===== config.mk =====
export PLATFORM = ihp-sg13g2
export DESIGN_NAME = cache_fill_fsm
export DESIGN_NICKNAME = d
export VERILOG_FILES = /design/src/rtl/cache_fill_fsm.sv
export SDC_FILE = /design/constraint.sdc
export NUM_CORES = 1
export LEC_CHECK = 0
export BUFFER_PORTS_ARGS = -buffer_cell sg13g2_buf_2
export CELL_PAD_IN_SITES_DETAIL_PLACEMENT = 0
export CELL_PAD_IN_SITES_GLOBAL_PLACEMENT = 2
export CORE_MARGIN = 22
export CORE_UTILIZATION = 27
export DETAILED_ROUTE_END_ITERATION = 10
export PLACE_DENSITY = 0.87
export SLEW_MARGIN = 0
export SYNTH_ARGS = -nofsm -noshare
export SYNTH_HDL_FRONTEND = slang
export SYNTH_SLANG_ARGS = --single-unit

===== constraint.sdc =====
create_clock -name clk -period 1.3 [get_ports clk]
set_clock_uncertainty 0.1 [all_clocks]
set_input_delay 0.13 -clock clk [delete_from_list [all_inputs] [get_ports clk]]
set_output_delay 0.13 -clock clk [all_outputs]
set_load 0.01 [all_outputs]

===== src/rtl/cache_fill_fsm.sv =====
// Miss-handling controller for the direct-mapped cache: fetches the 8-word block
// holding a missed address, writes each word into the data array, then the tag.
module cache_fill_fsm (
  input  logic        clk,
  input  logic        rst,
  input  logic        miss_detected,
  input  logic [15:0] miss_address,
  input  logic        memory_data_valid,
  input  logic [15:0] memory_data,
  output logic        fsm_busy,
  output logic        memory_read,
  output logic [15:0] memory_address,
  output logic [15:0] cache_address,
  output logic        write_data_array,
  output logic [2:0]  word_num,
  output logic        write_tag_array
);

  localparam int unsigned AW         = 16;
  localparam int unsigned CW         = 4;
  localparam int unsigned BLK_WORDS  = 8;

  typedef enum logic [1:0] {
    IDLE = 2'd0,
    FILL = 2'd1,
    TAG  = 2'd2
  } state_e;

  state_e          state_q, state_d;
  logic [AW-1:0]   base_q, base_d;
  logic [CW-1:0]   issue_cnt_q, issue_cnt_d;
  logic [CW-1:0]   rx_cnt_q, rx_cnt_d;

  // The returned word goes straight to the cache data input; it is not consumed here.
  logic unused_memory_data;
  assign unused_memory_data = ^memory_data;

  always_ff @(posedge clk or posedge rst) begin
    if (rst) begin
      state_q     <= IDLE;
      base_q      <= '0;
      issue_cnt_q <= '0;
      rx_cnt_q    <= '0;
    end else begin
      state_q     <= state_d;
      base_q      <= base_d;
      issue_cnt_q <= issue_cnt_d;
      rx_cnt_q    <= rx_cnt_d;
    end
  end

  // Busy is a pure state decode, so the requester never sees a path from miss_detected.
  assign fsm_busy = (state_q != IDLE);

  always_comb begin
    state_d          = state_q;
    base_d           = base_q;
    issue_cnt_d      = issue_cnt_q;
    rx_cnt_d         = rx_cnt_q;
    memory_read      = 1'b0;
    memory_address   = '0;
    cache_address    = '0;
    write_data_array = 1'b0;
    word_num         = '0;
    write_tag_array  = 1'b0;

    case (state_q)
      IDLE: begin
        if (miss_detected) begin
          base_d      = {miss_address[AW-1:4], 4'h0};
          issue_cnt_d = '0;
          rx_cnt_d    = '0;
          state_d     = FILL;
        end
      end

      FILL: begin
        cache_address  = base_q;
        // Request and response counters run independently to tolerate any latency.
        memory_read    = (issue_cnt_q < CW'(BLK_WORDS));
        memory_address = base_q + AW'({issue_cnt_q[2:0], 1'b0});
        if (memory_read) begin
          issue_cnt_d = issue_cnt_q + CW'(1);
        end
        write_data_array = memory_data_valid && (rx_cnt_q < CW'(BLK_WORDS));
        word_num         = rx_cnt_q[2:0];
        if (write_data_array) begin
          rx_cnt_d = rx_cnt_q + CW'(1);
          if (rx_cnt_q == CW'(BLK_WORDS - 1)) begin
            state_d = TAG;
          end
        end
      end

      TAG: begin
        cache_address   = base_q;
        write_tag_array = 1'b1;
        state_d         = IDLE;
      end

      default: begin
        state_d = IDLE;
      end
    endcase
  end

endmodule


==> results.cfg, run 1 <==
[clock_network]
cts_made_buffers = 5
clk_pin_slew_ns = 0.05
clock_tree.htree_level_count = 2
numClockSinks = 22
clkLatencyLatePin_ns = 0.19
cts.path.max_buffers = 2
cts-root-buf = buf_4
cts_tree = built

[global_routing]
via_count_of_the_first_global_routing_pass = 1065
grt_pass1_wl_um = 7190
antenna_violations_before_repair = 0
globalRoute.totalOverflow = 0
grt_max_degree = 9
grt_use_total_pct = 3.75

[synth]
ys_top_cells_by_count = and2_1, dfrbpq_1, mux2_1
most_instantiated_library_cell_after_synthesis = and2_1
synth.area.top_cells = dfrbpq_1, mux2_1, and2_1, nand3b_1, a221oi_1
synthesis.area_per_instance_um2 = 17.5
yosysSeqAreaShare_pct = 50.0
biggest_area_consumer_among_synthesized_cells = dfrbpq_1
ys.flop_type = dfrbpq_1
number_of_distinct_library_cell_variants_in_the_gate_level_netlist_after_synthesis = 25
postSynthRegisterBits = 22
syn_inst = 123
yosysWarnings = 1
synth.top_cell.area_share_pct = 50.0
post_synth_instance_area_um2 = 2150

[hold_path]
worstHoldPathType = input port to register

[sta]
layout_min_cycle_time_ns = 1.21
hold_ws_ns = 0.0280
timing.slew.headroom_pct = 90.5
fin_tns_setup_ns = 0
setup_viol = 0
final-max-slew-violation-count = 0
fmax_mhz = 826
timing.final.hold_violations = 0
fanout_violations = 0
finalCritPeriodShare_pct = 93.1
worst_pin_slew_ns = 0.239

[floorplanning]
placeableCoreArea_um2 = 7720
tapCellCount = 0
fp.dieArea_um2 = 17800
initial_core_util_pct = 27.9
rows = 23
fp.dieW_um = 133
fp.dieH_um = 133
design.portCount = 75

[flow_run]
maxCapViolCount = 0

[placed_design]
place.detailed.instances = 179
dpl_cell_area_um2 = 2630
port-buffer-count = 49
finalWeightedCongestion = 0.524
hpwlAfterDp_um = 3990

[drt]
detailedRoute.firstPassIterationCount = 3
drtAntennaViolNets = 0
route.final.wire_length_um = 4900
avgRoutedWirePerCell_um = 25.7
drt-initial-drc-count = 48
vias = 1002
drc = 0
drt-vias-per-instance = 5.25

[power]
max_ir_drop_vdd_uv = 11300
p_leak_nw = 319
design_power_total_mw = 3.38
p_per_area_nw_per_um2 = 1210

[final_layout]
post_layout_nonfiller_instances = 191
fillerInstances = 524
fin_nets = 227
syn2layout_area_growth_pct = 29.5
finish.instance_area_um2 = 2790
layout-drive-gt1-share_pct = 33.0
number_of_diodes_added_for_antenna_fixing = 0

[setup_path]
cp_launch_type = register
worst_ep_required_time_ns = 1.07
timing.critical_path.to_type = output port
crit-reg2reg-capture = rx_cnt_q[0]
number_of_cells_traversed_by_the_worst_register_to_register_path = 5
reg2reg_slack_ns = 0.29
path_class = register to output port
worst-path-max-fanout = 5
worst_ep_arrival_time_ns = 0.98
worstSetupStartpoint = state_q[0]
setup.worst_path.end = cache_address[12]
regToRegStartpoint = state_q[0]

[outcome]
outcome = complete, no violations
worst max-delay path, cell delays in order, from the launching register on:
cell and delay, ns:
dfrbpq_1 0.23, nor2b_2 0.14, or2_2 0.12, buf_8 0.08, buf_1 0.06, and2_1 0.08
buf_2 0.08
flip-flops by register name, indices dropped and copies added (netlist names):
name	cells
rx_cnt_q	4
state_q	2
base_q	12
issue_cnt_q	4
layout make-up:
type	instances	area (um2)	share of cell area, %
repair buffers	68	615	22.1
clock inverters	2	10.9	0.390
tie cells	5	36.3	1.30
flip-flops and latches	22	1080	38.6
multi-input cells	82	938	33.6
clock buffers	5	72.6	2.60
inverters	7	38.1	1.37
how the worst min path moves through the flow:
stage	start	to	slack, ns	cells past startpoint
final	miss_address[15]	base_q[15]	0.03	2
after global routing	miss_address[11]	base_q[11]	0.02	2
after CTS	miss_address[15]	base_q[15]	0.02	2
after detailed placement	rx_cnt_q[3]	rx_cnt_q[3]	0.21	1
after global placement	rx_cnt_q[3]	rx_cnt_q[3]	0.21	1
after floorplan	miss_address[10]	base_q[10]	0.16	1
cells by family (layout without fill, tap and decap cells):
group                  count (synthesis)  after routing  share of synthesized area [%]
AO/OA/AOI/OAI                         11             11                           6.32
buffers and inverters                 18             82                           6.49
flip-flops                            22             22                           50.0
multiplexers                          15             15                           12.6
other                                  1              5                          0.337
AND/OR/NAND/NOR                       56             56                           24.2
per-layer routing:
metal / GRT usage, % / wire length, um
Metal5: 0 / 0
Metal4: 0 / 6
Metal3: 6.83 / 2550
Metal2: 8.32 / 2350
repair_timing:
item,4_1_cts,5_1_grt
setup buffers,0,5
resized for setup,2,4
pin swaps,0,1
hold buffers,0,0
endpoints found under the setup margin,9,16
per-stage QoR:
step / utilization [%] / setup slack, ns
6_report: 36.1 / 0.0896
3_5_place_dp: 34.1 / 0.204
3_3_place_gp: 34.1 / 0.215
2_1_floorplan: - / 0.346
4_1_cts: 35.3 / 0.0455
5_1_grt: 36.1 / -0.00110
power by group:
| group | internal, mW | switching (mW) |
|---|---|---|
| sequential | 1.36 | 0.152 |
| combinational | 0.859 | 0.708 |
| clock | 0.146 | 0.153 |
layout by cell type (no fill, tap or decap), types with 5 or more instances in the layout:
cell / Yosys / layout
tielo: 1 / 5
and2_1: 26 / 26
nand3b_1: 5 / 5
inv_1: 7 / 9
dfrbpq_1: 22 / 22
buf_4: 0 / 7
nor2_1: 7 / 7
buf_2: 3 / 50
buf_1: 7 / 15
mux2_1: 15 / 15
No activity file was read; power rests on OpenSTA's default activity.
==> inputs of run 2 (changes only) <==
--- a/config.mk
+++ b/config.mk
@@ -5,13 +5,16 @@
 export SDC_FILE = /design/constraint.sdc
 export NUM_CORES = 1
 export LEC_CHECK = 0
+export ABC_AREA = 1
 export BUFFER_PORTS_ARGS = -buffer_cell sg13g2_buf_2
 export CELL_PAD_IN_SITES_DETAIL_PLACEMENT = 0
 export CELL_PAD_IN_SITES_GLOBAL_PLACEMENT = 2
 export CORE_MARGIN = 22
-export CORE_UTILIZATION = 27
+export CORE_UTILIZATION = 25
+export CTS_CLUSTER_DIAMETER = 120
+export CTS_CLUSTER_SIZE = 4
 export DETAILED_ROUTE_END_ITERATION = 10
-export PLACE_DENSITY = 0.87
+export PLACE_DENSITY = 0.86
 export SLEW_MARGIN = 0
 export SYNTH_ARGS = -nofsm -noshare
 export SYNTH_HDL_FRONTEND = slang
==> run 2 against run 1 <==
Sequential share of layout area is 1.0 points higher. Global-route usage shrank 0.16 points. Synthesized cell count increased by 30%. Wire length shrank 0.24%. Via count is 2.1% higher. Power decreased by 66%. Largest cell class unchanged. Largest power group is now registers.
==> results.cfg, run 2 <==
[setup_path]
timing.critical_path.slowest_stage_cell = dfrbpq_1
worst_path_dominant_cell_family = buffers and inverters
cp.depth = 4
worst_ep_arrival_time_ns = 0.94
number_of_cells_traversed_by_the_worst_register_to_register_path = 6
worstSetupStartpoint = state_q[0]
timing.critical_path.to_type = output port
path_buf_inv = 2
regToRegStartpoint = state_q[0]
crit_chain = nand2_2, buf_1, nor2b_1, buf_2
timing.critical_path.slowest_cell_delay_ns = 0.26
cp_launch_type = register
worst-path-max-fanout = 7
path_class = register to output port
worst_ep_required_time_ns = 1.07

[floorplanning]
initial_core_util_pct = 25.8
design.portCount = 75
fp.dieArea_um2 = 18900
placeableCoreArea_um2 = 8450
fp.dieH_um = 137
rows = 24
tapCellCount = 0
fp.dieW_um = 137

[outcome]
outcome = complete, no violations

[synth]
synth.area.top_cells = dfrbpq_1, nor2_1, inv_1, a21oi_1, nand2_1
ys_top_cells_by_count = nor2_1, inv_1, dfrbpq_1
yosysWarnings = 1
synth_xor_area_share_pct = 0
muxShareOfSynthArea_pct = 0
postSynthRegisterBits = 22
synth_compound_gate_area_share_pct = 7.92
ys.flop_type = dfrbpq_1
synth_comb_area_leader = simple AND/OR/NAND/NOR gates
syn_inst = 160
number_of_distinct_library_cell_variants_in_the_gate_level_netlist_after_synthesis = 18
most_instantiated_library_cell_after_synthesis = nor2_1
post_synth_instance_area_um2 = 2180
yosysSeqAreaShare_pct = 49.5
biggest_area_consumer_among_synthesized_cells = dfrbpq_1
synth_simple_gate_area_share_pct = 29.3
synth.top_cell.area_share_pct = 49.5
synthesis.area_per_instance_um2 = 13.6

[flow_run]
maxCapViolCount = 0

[drt]
drt-vias-per-instance = 4.59
route.final.wire_length_um = 4890
drc = 0
vias = 1023
avgRoutedWirePerCell_um = 21.9
drt-initial-drc-count = 31
detailedRoute.firstPassIterationCount = 4
drtAntennaViolNets = 0

[clock_network]
numClockSinks = 22
clock_tree.htree_level_count = 2
cts-root-buf = buf_4
ctsHoldBuffers = 0
cts_tree = built
clk_pin_slew_ns = 0.04
clkLatencyLatePin_ns = 0.19
cts.path.max_buffers = 2
cts_made_buffers = 5

[global_routing]
grt_use_total_pct = 3.59
grt_max_degree = 9
grt_pass1_wl_um = 7200
globalRoute.totalOverflow = 0
antenna_violations_before_repair = 0
via_count_of_the_first_global_routing_pass = 1084

[power]
p_leak_nw = 363
max_ir_drop_vdd_uv = 4100
p_per_area_nw_per_um2 = 428

[sta]
timing.final.hold_violations = 0
fanout_violations = 0
fin_tns_setup_ns = 0
final-max-slew-violation-count = 0
setup_viol = 0
finalCritPeriodShare_pct = 89.9
fmax_mhz = 856
timing.slew.headroom_pct = 91.0
rsz0062_at_grt = no
worst_pin_slew_ns = 0.225
layout_min_cycle_time_ns = 1.17

[placed_design]
port-buffer-count = 49
hpwlAfterDp_um = 4010
finalWeightedCongestion = 0.516
dpl_cell_area_um2 = 2620

[final_layout]
largest_reg_flops = 12
finish.instance_area_um2 = 2720
max_flop_register = base_q
most_frequent_standard_cell_in_the_layout_excluding_fill_and_tap_cells = buf_2
fin_nets = 259
top_regs = base_q: 12 flops, issue_cnt_q: 4 flops, rx_cnt_q: 4 flops
multiInputGateArea_um2 = 816
syn2layout_area_growth_pct = 24.8
most_frequent_cells_in_the_layout = buf_2, nor2_1, inv_1
fillerInstances = 606
layout-drive-gt1-share_pct = 31.4
number_of_diodes_added_for_antenna_fixing = 0
area.sequential_um2 = 1080

[hold_path]
worstHoldPathType = input port to register
min_path_cells = 3
min_from = miss_address[8]
[run 2: cell count changes in the layout (fill, tap and decap cells not counted), moves of 5 or more]
cell	before	now
nand3_1	2	8
nand3b_1	5	0
inv_1	9	27
and2_1	26	0
nand2_1	3	14
nor2_1	7	44
mux2_1	15	0
a21oi_1	1	14
nand2_2	1	6
[run 2: cell families (layout without fill, tap and decap cells)]
logic type,after synthesis,in the layout
buffers and inverters,38,97
AOI/OAI and AO/OA,19,19
other,1,5
DFF,22,22
and+or+nand+nor,80,80
[run 2: power by group]
part	internal (mW)	total, mW	switching (mW)
combinational	0.0128	0.0294	0.0166
sequential	0.841	0.841	0
clock	0.146	0.293	0.146
total	1.00	1.16	0.163
[run 2: worst register-to-register path: stages (launching register included)]
cell,delay [ns]
dfrbpq_1,0.24
nor2_2,0.10
nand2_2,0.15
buf_1,0.17
nand2_2,0.08
nand2_1,0.06
nand2_1,0.03
[run 2: metal layers]
layer / global-route usage [%] / share of wire, % / vias to the layer above / wire length, um
Metal4: 0 / 0.51 / 0 / 25
Metal1: - / - / 613 / -
Metal2: 8.84 / 54 / 404 / 2620
Metal3: 5.87 / 46 / 6 / 2250
Metal5: 0 / 0 / - / 0
[run 2: path summary, 6_finish.rpt]
| kind | end | slack, ns |
|---|---|---|
| max in group asynchronous | base_q[14] | 0.61 |
| hold / removal | base_q[8] | 0.02 |
| hold reg to reg | base_q[5] | 0.21 |
| setup / recovery | word_num[0] | 0.13 |
| setup reg to reg | rx_cnt_q[2] | 0.25 |
| min in group asynchronous | rx_cnt_q[3] | 0.20 |
[run 2: area by class of cell]
class	instances	share of cell area, %
Sequential cell	22	39.7
Multi-Input combinational cell	99	30.0
Timing Repair Buffer	62	20.0
Inverter	28	5.94
Clock buffer	5	2.67
Tie cell	5	1.34
Clock inverter	2	0.401
[run 2: what timing repair did]
item / CTS / global route
setup endpoints to repair: 9 / 6
hold endpoints to repair: 0 / 0
resized for setup: 1 / 2
setup buffers: 0 / 1
pin swaps: 0 / 1
[run 2: metrics by stage]
stage / hold WS (ns) / worst slack [ns] / cells / total power, mW / util, %
finish: 0.0152 / 0.132 / 223 / 1.16 / 32.2
global route: 0.00515 / 0.00528 / 223 / 1.20 / 32.2
CTS: 0.00659 / 0.0742 / 222 / 1.17 / 32.0
detailed placement: 0.200 / 0.174 / 215 / 0.880 / 31.0
global placement: 0.195 / 0.180 / 215 / 0.880 / 31.0
floorplan: 0.144 / 0.414 / 164 / 0.863 / -
==> inputs of run 3 (changes only) <==
==> constraint.sdc (replaced) <==
create_clock -name clk -period 1.2 [get_ports clk]
set_clock_uncertainty 0.1 [all_clocks]
set_input_delay 0.12 -clock clk [delete_from_list [all_inputs] [get_ports clk]]
set_output_delay 0.12 -clock clk [all_outputs]
set_load 0.1 [all_outputs]
==> run 3 against run 2 <==
Count of clock-buffer cells in the layout grew 1. Worst setup slack lost 0.11 ns. Combinational power grew 140%. Critical path depth grew 3. Utilization grew 12 points. Power grew 13%.
==> results.cfg, run 3 (synthesis gave the netlist of run 2 again) <==
[floorplanning]
tapCellCount = 0
fp.dieArea_um2 = 18900
fp.dieH_um = 137
rows = 24
placeableCoreArea_um2 = 8450
design.portCount = 75
initial_core_util_pct = 25.8
fp.dieW_um = 137

[placed_design]
port-buffer-count = 49
detailedPlace.worstSlack_ns = 0.0647
place.detailed.instances = 214
finalWeightedCongestion = 0.498
dpl_cell_area_um2 = 3290
hpwlAfterDp_um = 4250

[hold_path]
worstHoldPathType = input port to register
min_from = miss_address[13]

[sta]
final-max-slew-violation-count = 0
hold_ws_ns = 0.00477
fanout_violations = 0
timing.final.hold_violations = 0
worst_pin_slew_ns = 0.218
fin_tns_setup_ns = 0
finalCritPeriodShare_pct = 97.8
fmax_mhz = 852
layout_min_cycle_time_ns = 1.17
setup_viol = 0
setup_slack_ns = 0.0260
timing.slew.headroom_pct = 91.3
rsz0062_at_grt = yes

[drt]
drtAntennaViolNets = 0
vias = 1091
avgRoutedWirePerCell_um = 22.4
drc = 0
drt-vias-per-instance = 4.64
route.final.wire_length_um = 5270
detailedRoute.firstPassIterationCount = 4
drt-initial-drc-count = 49

[clock_network]
clk_pin_slew_ns = 0.05
cts_made_buffers = 5
cts.path.max_buffers = 2
clock_tree.htree_level_count = 2
cts_tree = built
numClockSinks = 22
clkLatencyLatePin_ns = 0.19
cts-root-buf = buf_4

[setup_path]
path_class = register to output port
regToRegStartpoint = state_q[0]
worst_ep_required_time_ns = 0.98
timing.critical_path.to_type = output port
cp_launch_type = register
worst-path-max-fanout = 8
worst_ep_arrival_time_ns = 0.95
worstSetupStartpoint = state_q[0]

[final_layout]
post_layout_nonfiller_instances = 235
post-route-util_pct = 43.9
layout-drive-gt1-share_pct = 45.5
max_flop_register = base_q
most_frequent_cells_in_the_layout = nor2_2, inv_1, buf_4
number_of_diodes_added_for_antenna_fixing = 0
most_frequent_standard_cell_in_the_layout_excluding_fill_and_tap_cells = nor2_2
fin_nets = 270
syn2layout_area_growth_pct = 70.5
top_regs = base_q: 12 flops, issue_cnt_q: 4 flops, rx_cnt_q: 4 flops
finish.instance_area_um2 = 3710
largest_reg_flops = 12

[global_routing]
global_route.usage.metal2_pct = 10.3
grt_use_total_pct = 3.89
grt_max_degree = 9
via_count_of_the_first_global_routing_pass = 1204
gr-usage-metal3_pct = 5.85
grt_pass1_wl_um = 7980
globalRoute.totalOverflow = 0
grtUsagemetal4_pct = 0
gr-max-usage-layer = Metal2
antenna_violations_before_repair = 0

[power]
p_per_area_nw_per_um2 = 355
max_ir_drop_vdd_uv = 2250
design_power_total_mw = 1.32
p_leak_nw = 329

[outcome]
outcome = complete, no violations

[flow_run]
maxCapViolCount = 0
## run 3: cell types whose count changed in the layout (fill, tap and decap cells not counted), sizes merged
cell	before	now
buf	67	74
dlygate4sd3	0	5
## run 3: repair_timing
| item | 4_1_cts | 5_1_grt |
|---|---|---|
| setup buffers | 3 | 5 |
| hold endpoints to repair | 5 | 0 |
| hold buffers | 5 | 0 |
| setup endpoints to repair | 24 | 26 |
| pin swaps | 3 | 6 |
| resized for setup | 20 | 11 |
## run 3: area by class of cell
cell class                      count  area [um2]
Clock buffer                        6        79.8
Clock inverter                      2        10.9
Fill cell                         536        4740
Inverter                           28         163
Multi-Input combinational cell     99         911
Sequential cell                    22        1080
Tie cell                            5        36.3
Timing Repair Buffer               73        1430
## run 3: path summary, 6_finish.rpt
check / end / slack [ns] / cells after the start
worst max-delay path: cache_address[11] / 0.03 / 7
worst min-delay path: base_q[13] / 0.005 / 3
worst max register to register: base_q[14] / 0.14 / 7
worst min register to register: issue_cnt_q[1] / 0.22 / 2
max in group asynchronous: issue_cnt_q[0] / 0.60 / 3
min in group asynchronous: base_q[12] / 0.21 / 2
## run 3: report_power, final
group | switching (mW) | total (mW) | internal, mW
Clock | 0.167 | 0.336 | 0.168
Sequential | 0 | 0.911 | 0.911
Combinational | 0.0465 | 0.0708 | 0.0242
Total | 0.214 | 1.32 | 1.10
## run 3: layer usage
metal / up-vias / routed length (um)
Metal5: - / 0
Metal1: 642 / -
Metal2: 443 / 3070
Metal3: 6 / 2160
Metal4: 0 / 35
## run 3: critical path, stage by stage (launching register included)
cell      delay [ns]
dfrbpq_2        0.23
inv_4           0.03
nor2_2          0.07
nor2_2          0.05
buf_8           0.09
buf_16          0.08
nor2_2          0.09
buf_16          0.11
